### src/rtl/mmio_pkg.sv
// Shared types, constants and helpers for the MMIO bridge slice.
package mmio_pkg;

   typedef enum logic [1:0] {
      REG_NONE,
      REG_RAM,
      REG_LSIO
   } mmio_region_e;

   localparam logic [31:0] MMIO_UNMAPPED_DATA = 32'hdeadbeef;

   // Byte-lane patterns the slaves can honour; full-word writes must be word aligned.
   function automatic logic mmio_strb_legal(input logic [3:0] wstrb, input logic [1:0] addr_lo);
      logic legal;
      case (wstrb)
         4'b0000, 4'b0001, 4'b0010, 4'b0100,
         4'b1000, 4'b0011, 4'b1100: legal = 1'b1;
         4'b1111:                   legal = (addr_lo == 2'b00);
         default:                   legal = 1'b0;
      endcase
      return legal;
   endfunction

endpackage

### src/rtl/mmio_rsp_hold.sv
// One-entry response skid register: captures rdata/err when the first
// response cycle stalls, clears on the response handshake.
module mmio_rsp_hold (
   input  logic        clk_i,
   input  logic        rstn_i,
   input  logic        capture_i,
   input  logic        clear_i,
   input  logic [31:0] rdata_i,
   input  logic        err_i,
   output logic        hold_valid_o,
   output logic [31:0] hold_rdata_o,
   output logic        hold_err_o
);
   import mmio_pkg::*;

   logic        valid_q, valid_d;
   logic [31:0] rdata_q, rdata_d;
   logic        err_q, err_d;

   always_comb begin
      valid_d = valid_q;
      rdata_d = rdata_q;
      err_d   = err_q;
      if (clear_i) begin
         valid_d = 1'b0;
      end else if (capture_i) begin
         valid_d = 1'b1;
         rdata_d = rdata_i;
         err_d   = err_i;
      end
   end

   always_ff @(posedge clk_i) begin
      if (!rstn_i) begin
         valid_q <= 1'b0;
         rdata_q <= '0;
         err_q   <= 1'b0;
      end else begin
         valid_q <= valid_d;
         rdata_q <= rdata_d;
         err_q   <= err_d;
      end
   end

   assign hold_valid_o = valid_q;
   assign hold_rdata_o = rdata_q;
   assign hold_err_o   = err_q;

endmodule

### src/rtl/mmio_bridge.sv
// CPU valid/ready data port to single-cycle RAM/LSIO slave bus bridge.
// Optional MMIO_BUS_ERR_EN: error responses for unmapped and misaligned accesses.
module mmio_bridge #(
   parameter logic [31:0] RAM_BASE       = 32'h0000_0000,
   parameter int unsigned RAM_SIZE_LOG2  = 14,
   parameter logic [31:0] LSIO_BASE      = 32'h1000_0000,
   parameter int unsigned LSIO_SIZE_LOG2 = 6
) (
   input  logic        clk_i,
   input  logic        rstn_i,
   input  logic        req_valid_i,
   output logic        req_ready_o,
   input  logic [31:0] req_addr_i,
   input  logic [3:0]  req_wstrb_i,
   input  logic [31:0] req_wdata_i,
   output logic        rsp_valid_o,
   input  logic        rsp_ready_i,
   output logic [31:0] rsp_rdata_o,
   output logic        rsp_err_o,
   output logic        ram_enable_o,
   output logic        lsio_enable_o,
   output logic [3:0]  bus_wstrb_o,
   output logic [31:0] bus_addr_o,
   output logic [31:0] bus_addr_prev_o,
   output logic [31:0] bus_wvalue_o,
   input  logic [31:0] ram_rvalue_i,
   input  logic [31:0] lsio_rvalue_i
);
   import mmio_pkg::*;

   logic         accept;
   logic         ram_hit, lsio_hit, strb_ok;
   logic         req_err;
   mmio_region_e req_region;

   logic         rsp_valid_q, rsp_valid_d;
   logic [31:0]  addr_prev_q, addr_prev_d;
   mmio_region_e last_region_q, last_region_d;
   logic         last_is_read_q, last_is_read_d;
   logic         last_err_q, last_err_d;

   logic [31:0]  rdata_mux;
   logic         hold_valid, hold_err;
   logic [31:0]  hold_rdata;

   assign ram_hit  = (req_addr_i >> RAM_SIZE_LOG2) == (RAM_BASE >> RAM_SIZE_LOG2);
   assign lsio_hit = (req_addr_i >> LSIO_SIZE_LOG2) == (LSIO_BASE >> LSIO_SIZE_LOG2);

`ifdef MMIO_BUS_ERR_EN
   assign strb_ok = mmio_strb_legal(req_wstrb_i, req_addr_i[1:0]);
`else
   assign strb_ok = 1'b1;
`endif

   always_comb begin
      req_region = REG_NONE;
      if (strb_ok && ram_hit)       req_region = REG_RAM;
      else if (strb_ok && lsio_hit) req_region = REG_LSIO;
   end

`ifdef MMIO_BUS_ERR_EN
   assign req_err = (req_region == REG_NONE);
`else
   assign req_err = 1'b0;
`endif

   // Gating with rstn_i keeps slave enables quiet while reset is held.
   assign req_ready_o   = !rsp_valid_q || rsp_ready_i;
   assign accept        = rstn_i && req_valid_i && req_ready_o;
   assign ram_enable_o  = accept && (req_region == REG_RAM);
   assign lsio_enable_o = accept && (req_region == REG_LSIO);

   assign bus_addr_o      = req_addr_i;
   assign bus_wstrb_o     = req_wstrb_i;
   assign bus_wvalue_o    = req_wdata_i;
   assign bus_addr_prev_o = addr_prev_q;

   always_comb begin
      rsp_valid_d    = rsp_valid_q;
      addr_prev_d    = addr_prev_q;
      last_region_d  = last_region_q;
      last_is_read_d = last_is_read_q;
      last_err_d     = last_err_q;
      if (accept) begin
         rsp_valid_d    = 1'b1;
         addr_prev_d    = req_addr_i;
         last_region_d  = req_region;
         last_is_read_d = (req_wstrb_i == 4'b0000);
         last_err_d     = req_err;
      end else if (rsp_ready_i) begin
         rsp_valid_d = 1'b0;
      end
   end

   always_ff @(posedge clk_i) begin
      if (!rstn_i) begin
         rsp_valid_q    <= 1'b0;
         addr_prev_q    <= '0;
         last_region_q  <= REG_NONE;
         last_is_read_q <= 1'b0;
         last_err_q     <= 1'b0;
      end else begin
         rsp_valid_q    <= rsp_valid_d;
         addr_prev_q    <= addr_prev_d;
         last_region_q  <= last_region_d;
         last_is_read_q <= last_is_read_d;
         last_err_q     <= last_err_d;
      end
   end

   always_comb begin
      rdata_mux = MMIO_UNMAPPED_DATA;
      case (last_region_q)
         REG_RAM:  rdata_mux = ram_rvalue_i;
         REG_LSIO: rdata_mux = lsio_rvalue_i;
         default:  rdata_mux = MMIO_UNMAPPED_DATA;
      endcase
      if (!last_is_read_q)  rdata_mux = '0;
      else if (last_err_q)  rdata_mux = MMIO_UNMAPPED_DATA;
   end

   // Live slave data is only trustworthy in the first response cycle; a stall freezes it here.
   mmio_rsp_hold u_hold (
      .clk_i        (clk_i),
      .rstn_i       (rstn_i),
      .capture_i    (rsp_valid_q && !rsp_ready_i && !hold_valid),
      .clear_i      (rsp_valid_q && rsp_ready_i),
      .rdata_i      (rdata_mux),
      .err_i        (last_err_q),
      .hold_valid_o (hold_valid),
      .hold_rdata_o (hold_rdata),
      .hold_err_o   (hold_err)
   );

   assign rsp_valid_o = rsp_valid_q;
   assign rsp_rdata_o = hold_valid ? hold_rdata : rdata_mux;
   assign rsp_err_o   = hold_valid ? hold_err : last_err_q;

endmodule

### config.mk
export PLATFORM = asap7
export DESIGN_NAME = mmio_bridge
export DESIGN_NICKNAME = d
export VERILOG_FILES = /design/src/rtl/mmio_pkg.sv /design/src/rtl/mmio_rsp_hold.sv /design/src/rtl/mmio_bridge.sv
export SDC_FILE = /design/constraint.sdc
export NUM_CORES = 1
export LEC_CHECK = 0
export ABC_AREA = 1
export BUFFER_PORTS_ARGS = -buffer_cell BUFx2_ASAP7_75t_R
export CAP_MARGIN = 20
export CORE_MARGIN = 2
export CORE_UTILIZATION = 35
export CORNER = TC
export CTS_BUF_LIST = BUFx8_ASAP7_75t_R
export CTS_CLUSTER_SIZE = 16
export DETAILED_ROUTE_END_ITERATION = 6
export PLACE_DENSITY = 0.65
export SYNTH_ARGS = -nofsm -noshare
export SYNTH_HDL_FRONTEND = slang
export SYNTH_SLANG_ARGS = --single-unit
### constraint.sdc
# times in ps, capacitances in fF
create_clock -name clk_i -period 300 [get_ports clk_i]
set_clock_uncertainty 10 [all_clocks]
set_input_delay 60 -clock clk_i [delete_from_list [all_inputs] [get_ports clk_i]]
set_output_delay 60 -clock clk_i [all_outputs]
set_load 0.5 [all_outputs]
Word level (Yosys, flattened, before mapping)

Index checks and enable logic that the tools add are counted.

Register bits: 69
Input port bits: 136

Equal/unequal tests: 5
Muxes and demuxes: 7
Bitwise operators: 2
Reduce and logical (&&, ||, !) cells: 16

Operators by type and width:

| operator                                              | number |
|---|---|
| 2-to-1 mux 32 bit                                     | 2 |
| case mux 32 bit (2 select lines)                      | 1 |
| zero test 32 bit                                      | 1 |
| equality test 26 x 23 -> 1 bit, second input constant | 1 |
| logical AND 1 bit                                     | 7 |
| equality test 2 x 1 -> 1 bit, second input constant   | 2 |
| equality test 2 bit, second input constant            | 2 |
| zero test 4 bit                                       | 1 |
| 2-to-1 mux 2 bit                                      | 2 |
| zero test 1 bit                                       | 3 |
| 2-to-1 mux 1 bit                                      | 2 |
| NOT 1 bit                                             | 2 |
| AND reduction 2 bit                                   | 1 |
| nonzero test 2 bit                                    | 1 |
| OR reduction 2 bit                                    | 1 |
| logical OR 1 bit                                      | 1 |

Depth between registers and ports, before layout

Gate-level depths: netlist of the first run.

Depth after elaboration: 5
Depth in mapped cells: 7

Modules after synthesis

A second synthesis of the first run with hierarchy kept.

Cell total of the unflattened synthesis: 674
Area, all modules: 78.324 µm²

Modules (own cells, without submodules):

| module        | times used | cells an instance | area an instance (µm²) |
|---|---|---|---|
| mmio_bridge   | 1          | 486               | 48.887 |
| mmio_rsp_hold | 1          | 188               | 29.437 |

Worst setup path after synthesis of the first run

No wires, ideal clock.

Path kind: reg2out
Start: reg last_region_q[1]
End: out rsp_rdata_o[27]
Arrival: 185.0 ps
Data required time: 230.0 ps
Setup slack: 45.0 ps
Cell stages (with the launch flop): 7
Buffers on the path: 1
Cells stage by stage: DFFHQNx1 INVx1 NOR2x1 BUFx2 AO21x1 AO21x1 AOI21x1

Word-level cells in the longest chain between the ends: 4

Ends and longest elaborated chain:

| element                                                             | line               | RTL |
|---|---|---|
| start, declared                                                     | mmio_bridge.sv:38  | `mmio_region_e last_region_q, last_region_d;` |
| start signal, assigned                                              | mmio_bridge.sv:105 | `last_region_q <= last_region_d;` |
| equality test 2 bit or equality test 2 x 1 -> 1 bit (tied branches) | mmio_bridge.sv:113 | `case (last_region_q)` |
| case mux 32 bit (2 select lines) *                                  | mmio_bridge.sv:113 |  |
| 2-to-1 mux 32 bit *                                                 | mmio_bridge.sv:118 | `if (!last_is_read_q) rdata_mux = '0;` |
| 2-to-1 mux 32 bit *                                                 | mmio_bridge.sv:136 | `assign rsp_rdata_o = hold_valid ? hold_rdata : rdata_mux;` |
| end, declared                                                       | mmio_bridge.sv:18  | `output logic [31:0] rsp_rdata_o,` |

Mark *: on every way between the ends. The rest lies on a longest branch, timed or not.

Worst setup path after layout of the first run

Start: reg last_region_q[1]
End: out rsp_rdata_o[0]

The elaborated chain is that of the path after synthesis.

==> results of run 1 <==
worst max-delay path, stage by stage, from the launching register on:
cell and delay (ps):
DFFHQNx1 57, INVx2 17, NOR2x2 23, BUFx6f 29
AO21x1 22, AO21x1 27, AOI21x1 14, BUFx3 21
routing by layer:
layer / part of all wire (%) / vias to the layer above / GRT usage (%)
M3: 41 / 402 / 12.9
M4: 17 / 134 / 5.95
M6: 0.16 / 0 / 0.203
M2: 37 / 2788 / 15.6
M5: 5.2 / 18 / 2.43
M7: 0 / - / 0
M1: - / 2134 / -
layout make-up:
class	count	area, sq um	area share [%]
timing repair buffer	277	22.6	27.5
tap	96	2.80	3.40
clock buffer	11	1.92	2.34
sequential	69	20.1	24.5
tie	1	0.0437	0.0532
multi-input combinational	307	30.1	36.6
clock inverter	5	0.306	0.372
inverter	95	4.26	5.18
power breakdown:
part           switching, uW  internal, uW  leakage [uW]
registers               6.48           296        0.0155
logic                   71.2          83.1        0.0689
clock network            102           129       0.00291
total                    180           508        0.0873
logic make-up (layout without fill, tap and decap cells):
family	Yosys count	in the layout	share of synthesized area (%)
compound gates	189	189	31.0
simple gates	118	118	16.9
buf+inv	199	388	19.6
flops	69	69	32.4
other cells	1	1	0.0704
path summary, 6_finish.rpt:
check | start | to | slack [ps] | cells past startpoint
max | last_region_q[1] | rsp_rdata_o[0] | -36 | 7
min | req_addr_i[0] | bus_addr_prev_o[0] | 19 | 2
max reg2reg | rsp_valid_o | bus_addr_prev_o[27] | 13 | 7
min reg2reg | u_hold.hold_rdata_o[8] | u_hold.hold_rdata_o[8] | 56 | 2
flip-flops by register name (all words and copies together), names as in the netlist:
signal               count
u_hold.hold_rdata_o     32
last_region_q            2
rsp_valid_o              1
bus_addr_prev_o         32
last_is_read_q           1
u_hold.hold_valid_o      1
placed cells by master, fill, tap and decap left out, drive strengths merged:
cell type / count
INV: 100
AOI21: 66
OR4: 2
AND2: 37
OAI21: 1
OR3: 2
AND3: 33
DFFHQN: 69
NOR2: 21
AO22: 8
AO21: 113
BUF: 288
OA21: 1
NAND2: 23
TIELO: 1
stage by stage:
step	TNS [ps]	cells
3_5_place_dp	0	789
3_3_place_gp	0	789
6_report	-1044	861
4_1_cts	-1009	846
5_1_grt	-1360	861
2_1_floorplan	0	576
repair_timing:
| action | 4_1_cts | 5_1_grt |
|---|---|---|
| resized for setup | 56 | 2 |
| cloned | 4 | 0 |
| setup endpoints to repair | 34 | 33 |
| pin swaps | 21 | 10 |
| setup buffers | 37 | 15 |
==> out/results.txt, run 1 <==
status - complete, but fails checks
failing checks - setup timing
core area - 171 sq um
final hold violations - 0
CTS root buffer - BUFx8
hold crit path type - input port to flip-flop
fillcell total - 915
Die H - 17.3 microns
leak pwr - 0.0873 uW
H-tree levels - 3
post-DP HPWL - 1400 microns
fin crit period - 336 ps
largest area contributor in the netlist - DFFHQNx1
CP required - 230 ps
post-DR wirelength/cell - 2.23 microns
final WL - 1920 microns
Ys Warns - 1
Worst Tran Pin Value - 114 ps
Num CTS Buffers - 9
Post-synth ARST share - 0%
Worst VDD drop - 0.00284 V
CTS tree - done
Synth Flop Type - DFFHQNx1
post-route ant nets - 0
Max clock buf depth - 2
Initial DRT Pass Iterations - 3
Mapped Cells - 576
top-count cell post-synth - BUFx2
worst setup margin - -36.3 ps
Cell variety after synth - 22
Yosys top cell area share - 32.4%
FF+latch count, synth - 69
routed wl M4 - 318 microns
largest net degree at the start of global routing - 36
Starting Density - 36.2%
Rows - 48
Post-synth top cells - BUFx2, INVx1, AO21x1, DFFHQNx1, AOI21x1
CP max FO - 8
Slew Viols, Final - 0
Critical Path AT - 266 ps
Tcrit/Tclk final - 112%
routability cong. - 0.563
worst hold-check slack - 19.1 ps
# Max-Cap Violations - 0
Worst-Skew Late Latency - 54 ps
Total GRT Usage - 7.49%
Post-Synthesis Cell Area - 62.1 sq um
M3 wire length - 780 microns
IO Count - 273
Clk pin slew, worst setup/hold paths - 15 ps
# nets final - 896
M2 WL - 714 microns
fmax - 2970 MHz
crit start category - flip-flop
RSZ-0062 raised after global routing - true
pre-CTS WS - 16.4 ps
first-pass GRT wire length - 2870 microns
diode count - 0
Slew Limit Headroom - 64.3%
die width - 17.3 microns
# hold bufs at CTS - 0
area grow syn2layout - 32.4%
DRC Markers - 0
synth top area cells - DFFHQNx1, AOI21x1, AO21x1
CTS sink count - 69
DR vias/cell - 6.36
syn nets - 712
Worst Setup End Kind - output port
part of the Yosys area used for sequential elements - 32.4%
power density cells - 8360 nW/um^2
Post-DP Area - 73.8 sq um
Finish-stage setup viols - 32
grt ovf - 0
Syn Area/Cell - 0.108 sq um
Starting DRT DRC Count - 70
die area - 300 sq um
routed vias - 5,476
design area - 82.2 sq um
Pwr Total - 688 uW
crit path kind - flip-flop to output port
PortBufs - 207
share of post-route cells with drive strength above 1 - 49.4%
final core occ - 48.0%
vias in the first global route - 5,224
No activity file was read; power rests on OpenSTA's default activity.
==> run 2: changes to the inputs <==
--- a/config.mk
+++ b/config.mk
@@ -5,16 +5,15 @@
 export SDC_FILE = /design/constraint.sdc
 export NUM_CORES = 1
 export LEC_CHECK = 0
-export ABC_AREA = 1
 export BUFFER_PORTS_ARGS = -buffer_cell BUFx2_ASAP7_75t_R
 export CAP_MARGIN = 20
 export CORE_MARGIN = 2
 export CORE_UTILIZATION = 35
 export CORNER = TC
-export CTS_BUF_LIST = BUFx8_ASAP7_75t_R
+export CTS_BUF_LIST = BUFx16f_ASAP7_75t_R
 export CTS_CLUSTER_SIZE = 16
 export DETAILED_ROUTE_END_ITERATION = 6
-export PLACE_DENSITY = 0.65
+export PLACE_DENSITY = 0.66
 export SYNTH_ARGS = -nofsm -noshare
 export SYNTH_HDL_FRONTEND = slang
 export SYNTH_SLANG_ARGS = --single-unit
==> run 2 against run 1 <==
  * The flow still finishes with violations (setup timing)
  * Sequential share of layout area up 2.4 points
  * Via count shrank 6.4%
  * Wire length decreased by 6.9%
  * Global-route usage down 0.38 points
  * Count of clock-buffer cells in the layout shrank 1
  * Setup slack worse by 0.14 ps
  * Critical endpoint is now rsp_rdata_o[30]
==> out/results.txt, run 2 <==
largest net degree at the start of global routing - 49 (+36%)
design area - 75.0 sq um (-8.8%)
failing checks - setup timing
Buf+Inv Stages, Crit Path - 2 (-1)
simple-gate share of the synthesized area - 24.6% (+7.6 points)
CP max stage cell - DFFHQNx2
Initial DRT Pass Iterations - 4 (+1)
Finish-stage setup viols - 32 (unchanged)
Post-synth ARST share - 0% (unchanged)
Max clock buf depth - 2 (unchanged)
Rows - 47 (-2.1%)
DR vias/cell - 6.86 (+7.9%)
hold path depth - 2 (unchanged)
Starting Density - 36.1% (-0.13 points)
Die H - 17.0 microns (-1.9%)
first-pass GRT wire length - 2600 microns (-9.1%)
die area - 289 sq um (-3.7%)
Yosys top cell area share - 34.0% (+1.6 points)
multi-input logic area - 28.0 sq um (-6.9%)
CTS sink count - 69 (unchanged)
largest family of logic cells by synthesized area - simple AND/OR/NAND/NOR gates
diode count - 0 (unchanged)
power density cells - 10,600 nW/um^2 (+27%)
worst setup margin - -36.4 ps (-0.143 ps)
syn nets - 651 (-8.6%)
Num CTS Buffers - 9 (unchanged)
part of the Yosys area used for sequential elements - 34.0% (+1.6 points)
post-DP HPWL - 1370 microns (-1.9%)
Synth Flop Type - DFFHQNx1
Critical Path AT - 266 ps (about the same)
IO Count - 273 (unchanged)
Ys Warns - 1 (unchanged)
RSZ-0062 raised after global routing - true
fillcell total - 815 (-11%)
leak pwr - 0.0779 uW (-11%)
grt ovf - 0 (unchanged)
CP required - 230 ps (about the same)
crit path kind - flip-flop to output port
Worst Tran Pin Value - 95.3 ps (-18.9 ps)
Clk pin slew, worst setup/hold paths - 12 ps (-3 ps)
Slew Limit Headroom - 70.2% (+5.9 points)
Post-Synthesis Cell Area - 59.1 sq um (-4.8%)
area grow syn2layout - 26.8%
routability cong. - 0.572 (+1.5%)
CTS root buffer - BUFx16f
hold-critical path endpoint - bus_addr_prev_o[0]
final hold violations - 0 (unchanged)
share of post-route cells with drive strength above 1 - 50.1% (+0.66 points)
register area - 20.2 sq um (+0.14%)
die width - 17.0 microns (-1.9%)
Hold Path Origin - req_addr_i[0]
status - complete, but fails checks
R2R Path End - u_hold.hold_rdata_o[2]
# Max-Cap Violations - 0 (unchanged)
PortBufs - 207 (unchanged)
post-route ant nets - 0 (unchanged)
FF+latch count, synth - 69 (unchanged)
crit start category - flip-flop
fmax - 2970 MHz (about the same)
# hold bufs at CTS - 0 (unchanged)
fin crit period - 336 ps (+0.142 ps)
Worst Setup End Kind - output port
post-DR wirelength/cell - 2.39 microns (+7.3%)
# nets final - 784 (-13%)
Tcrit/Tclk final - 112% (about the same)
Slew Viols, Final - 0 (unchanged)
CP cell instances - BUFx6f > OR3x1 > OA211x2 > AO21x1 > BUFx2
Starting DRT DRC Count - 110 (+57%)
CP max FO - 13 (+5)
Cell variety after synth - 25 (+14%)
largest area contributor in the netlist - DFFHQNx1
hold crit path type - input port to flip-flop
H-tree levels - 3 (unchanged)
vias in the first global route - 4,806 (-8.0%)
FF-to-FF path depth - 5 (-2)
final WL - 1780 microns (-6.9%)
commonest non-fill, non-tap cells in the layout - BUFx2, DFFHQNx1, AO21x1, OA211x2, AND3x1
CP top delay family - flip-flops
adder-cell area share of the yosys netlist - 0% (unchanged)
Mapped Cells - 515 (-11%)
DRC Markers - 0 (unchanged)
Post-DP Area - 69.8 sq um (-5.4%)
synth top area cells - DFFHQNx1, BUFx2, OA211x2
CTS tree - done
Pwr Total - 797 uW (+16%)
Reg2Reg Setup Slack - 51 ps (+38 ps)
Worst-Skew Late Latency - 47 ps (-7 ps)
core area - 164 sq um (-4.5%)
compound-cell area share of the yosys netlist - 22.8% (-8.1 points)
WP depth - 5 (-2)
Worst VDD drop - 0.00440 V (+55%)
routed vias - 5,127 (-6.4%)
most common cell after layout, fill and taps aside - BUFx2
Worst R2R Start - u_hold.hold_valid_o
top-count cell post-synth - BUFx2
Syn Area/Cell - 0.115 sq um (+6.4%)
Total GRT Usage - 7.11% (-0.38 points)
Slowest Stage Delay on Critical Path - 75 ps (+18 ps)
Post-synth top cells - BUFx2, DFFHQNx1, AO21x1, OA211x2, AND3x1
post-synthesis xor/xnor area fraction - 0% (unchanged)
-- run 2: logic make-up (layout without fill, tap and decap cells) --
logic type,Yosys count,in the layout
compound gates,133,133
buf+inv,151,289
flops,69,69
other cells,1,1
simple gates,161,161
-- run 2: final cells by class --
cell class              instances  share of cell area (%)
flip-flops and latches         69                    26.9
well taps                      94                    3.66
multi-input cells             294                    37.4
clock inverters                 6                   0.700
tie cells                       1                  0.0583
inverters                      42                    2.63
repair buffers                230                    24.2
repair inverters                1                   0.194
clock buffers                  10                    4.28
-- run 2: per-layer routing --
layer	routed length [microns]	GRT usage (%)	up-vias
M7	0	0	-
M6	0	0.108	0
M5	128	2.93	10
M4	314	6.30	150
M3	689	11.8	417
M2	650	14.4	2603
M1	-	-	1947
-- run 2: how the worst max path moves through the flow --
stage | start | to | slack (ps)
floorplan | last_region_q[0] | rsp_rdata_o[27] | 38
global placement | last_region_q[0] | rsp_rdata_o[1] | -3
detailed placement | last_region_q[0] | rsp_rdata_o[30] | -8
CTS | last_region_q[0] | rsp_rdata_o[27] | -37
global route | last_region_q[1] | rsp_rdata_o[23] | -44
finish | last_region_q[1] | rsp_rdata_o[30] | -36
-- run 2: stage by stage --
| step | hold WS [ps] | worst slack [ps] | utilization [%] | instances | TNS, ps |
|---|---|---|---|---|---|
| floorplan | 50.2 | 38.3 | - | 515 | 0 |
| global placement | 52.7 | -3.04 | 42.6 | 723 | -28.2 |
| detailed placement | 53.7 | -7.63 | 42.6 | 723 | -99.4 |
| CTS | 23.0 | -37.2 | 45.6 | 745 | -1122 |
| global route | 24.2 | -43.6 | 45.8 | 747 | -1326 |
| finish | 25.4 | -36.4 | 45.8 | 747 | -1087 |
-- run 2: report_power, final --
| part | internal, uW | switching [uW] | leakage (uW) | total, uW |
|---|---|---|---|---|
| logic | 65.3 | 53.3 | 0.0566 | 119 |
| registers | 298 | 9.09 | 0.0156 | 307 |
| clock network | 238 | 134 | 0.00573 | 372 |
| total | 601 | 196 | 0.0779 | 797 |
-- run 2: repair_timing --
action | 4_1_cts | 5_1_grt
endpoints found under the hold margin | 0 | 0
setup endpoints to repair | 33 | 34
gates resized for setup | 32 | 6
setup buffers | 5 | 1
pin swaps | 3 | 2
gates cloned | 1 | 1
==> run 3: changes to the inputs <==
--- a/config.mk
+++ b/config.mk
@@ -7,6 +7,7 @@
 export LEC_CHECK = 0
 export BUFFER_PORTS_ARGS = -buffer_cell BUFx2_ASAP7_75t_R
 export CAP_MARGIN = 20
+export CORE_ASPECT_RATIO = 1.1
 export CORE_MARGIN = 2
 export CORE_UTILIZATION = 35
 export CORNER = TC
==> run 3 against run 2 <==
  * Via count rose by 2.2%
  * Fmax fell by 0.45%
  * Cell count rose by 2.4%
  * Register-to-register slack got worse by 16 ps
  * Sequential share of layout area fell by 0.67 points
  * Non-clock buffer count rose by 15
  * Sequential power barely moved
  * Count of clock-buffer cells in the layout rose by 1
  * Power rose by 0.67%
  * Global-route usage rose by 0.25 points
  * Wire length rose by 2.6%
  * The flow still finishes with violations (setup timing)
==> out/results.txt, run 3 (synthesis results as in run 2) <==
status - complete, but fails checks
share of post-route cells with drive strength above 1 - 51.0% (+0.90 points)
diode count - 0 (unchanged)
Clk pin slew, worst setup/hold paths - 11 ps (about the same)
RSZ-0062 raised after global routing - true
design area - 76.8 sq um (+2.5%)
first-pass GRT wire length - 2700 microns (+3.9%)
CP max stage cell - DFFHQNx2
commonest non-fill, non-tap cells in the layout - BUFx2, DFFHQNx1, AO21x1, OA211x2, BUFx3
final WL - 1830 microns (+2.6%)
H-tree levels - 3 (unchanged)
CP cell instances - BUFx6f > INVx8 > BUFx6f > OR3x1 > OA211x2 > AO21x1 > BUFx3
die area - 289 sq um (about the same)
grt ovf - 0 (unchanged)
Starting Density - 36.3% (+0.20 points)
crit start category - flip-flop
Die H - 17.6 microns (+3.7%)
die width - 16.4 microns (-3.6%)
# nets final - 799 (+1.9%)
hold crit path type - input port to flip-flop
failing checks - setup timing
worst setup margin - -37.9 ps (-1.51 ps)
Finish-stage setup viols - 32 (unchanged)
Total GRT Usage - 7.36% (+0.25 points)
Slew Limit Headroom - 67.7% (-2.5 points)
most common cell after layout, fill and taps aside - BUFx2
post-DP HPWL - 1390 microns (+1.2%)
core area - 163 sq um (-0.54%)
# hold bufs at CTS - 0 (unchanged)
Slowest Stage Delay on Critical Path - 58 ps (-17 ps)
CP top delay family - buffers and inverters
GR peak layer - M2
CP max FO - 5 (-8)
CP required - 230 ps (about the same)
fmax - 2960 MHz (-0.45%)
Num CTS Buffers - 9 (unchanged)
PortBufs - 207 (unchanged)
Worst Tran Pin Value - 103 ps (+8.14 ps)
CP dominant cell by count - BUFx6f
Worst-Skew Late Latency - 48 ps (about the same)
area grow syn2layout - 30.0%
routed vias - 5,239 (+2.2%)
fin crit period - 338 ps (+1.51 ps)
DRC Markers - 0 (unchanged)
DR vias/cell - 6.85 (-0.22%)
routability cong. - 0.563 (-1.5%)
largest net degree at the start of global routing - 43 (-12%)
Tcrit/Tclk final - 113% (+0.50 points)
Initial DRT Pass Iterations - 4 (unchanged)
vias in the first global route - 4,921 (+2.4%)
IO Count - 273 (unchanged)
# Max-Cap Violations - 0 (unchanged)
Slew Viols, Final - 0 (unchanged)
total negative setup slack - -973 ps (+114 ps)
CTS root buffer - BUFx16f
CTS tree - done
Starting DRT DRC Count - 151 (+37%)
Max clock buf depth - 2 (unchanged)
Critical Path AT - 268 ps (+2 ps)
Post-DP Area - 70.4 sq um (+0.88%)
post-DR wirelength/cell - 2.39 microns (+0.16%)
Worst Setup End Kind - output port
final hold violations - 0 (unchanged)
power density cells - 10,400 nW/um^2 (-1.8%)
crit path kind - flip-flop to output port
Rows - 49 (+4.3%)
M2 Resource Use GR - 14.8% (+0.45 points)
Worst VDD drop - 0.00390 V (-11%)
Buf+Inv Stages, Crit Path - 4 (+2)
M3 usage in global routing - 12.4% (+0.67 points)
post-route ant nets - 0 (unchanged)
CTS sink count - 69 (unchanged)
leak pwr - 0.0822 uW (+5.5%)
GR Util M4 - 5.65% (-0.64 points)
## run 3: cell count changes in the layout (fill, tap and decap cells not counted), moves of 3 or more
| cell | change |
|---|---|
| BUFx6f | +11 |
| BUFx2 | -9 |
| BUFx3 | +18 |
| BUFx4f | -3 |
## run 3: power by group
| group | internal, uW | switching (uW) |
|---|---|---|
| sequential | 299 | 10.3 |
| clock | 253 | 121 |
| combinational | 66.9 | 53.1 |
## run 3: layer usage
metal | vias to the layer above | routed length (microns)
M1 | 1976 | -
M2 | 2634 | 663
M3 | 462 | 706
M4 | 157 | 310
M5 | 10 | 148
M6 | 0 | 1
M7 | - | 0
## run 3: path summary, 6_finish.rpt
kind	slack (ps)	start	cells after the start	end
max	-38	last_region_q[0]	7	rsp_rdata_o[16]
min	27	req_addr_i[0]	2	bus_addr_prev_o[0]
max reg2reg	35	u_hold.hold_valid_o	4	u_hold.hold_rdata_o[26]
min reg2reg	53	last_is_read_q	2	last_is_read_q
## run 3: through the flow
| stage | util (%) | worst slack [ps] | hold slack (ps) | instances | power, uW |
|---|---|---|---|---|---|
| after floorplan | - | 38.3 | 50.2 | 515 | 389 |
| after global routing | 47.2 | -44.2 | 25.7 | 765 | 824 |
| after CTS | 46.6 | -38.4 | 24.7 | 759 | 808 |
| after global placement | 43.2 | -1.36 | 52.6 | 732 | 431 |
| final | 47.2 | -37.9 | 26.8 | 765 | 803 |
| after detailed placement | 43.2 | -2.81 | 52.5 | 732 | 433 |
## run 3: cell type report
type	count	area, sq um
clock buffers	11	3.53
clock inverters	4	0.219
fillers	870	86.1
inverters	42	1.95
multi-input cells	294	28.1
flip-flops and latches	69	20.1
well taps	98	2.86
tie cells	1	0.0437
repair buffers	245	19.9
repair inverters	1	0.0875
## run 3: worst reg2reg max path: stages (launching register included)
cell and delay (ps):
DFFHQNx2 95, NAND2x2 32, BUFx3 54, NAND2x1 27, OA211x2 39
## run 3: timing repair
item / CTS / global route
setup buffers: 11 / 4
cloned: 1 / 3
endpoints found under the setup margin: 33 / 34
pin swaps: 11 / 23
gates resized for setup: 31 / 24
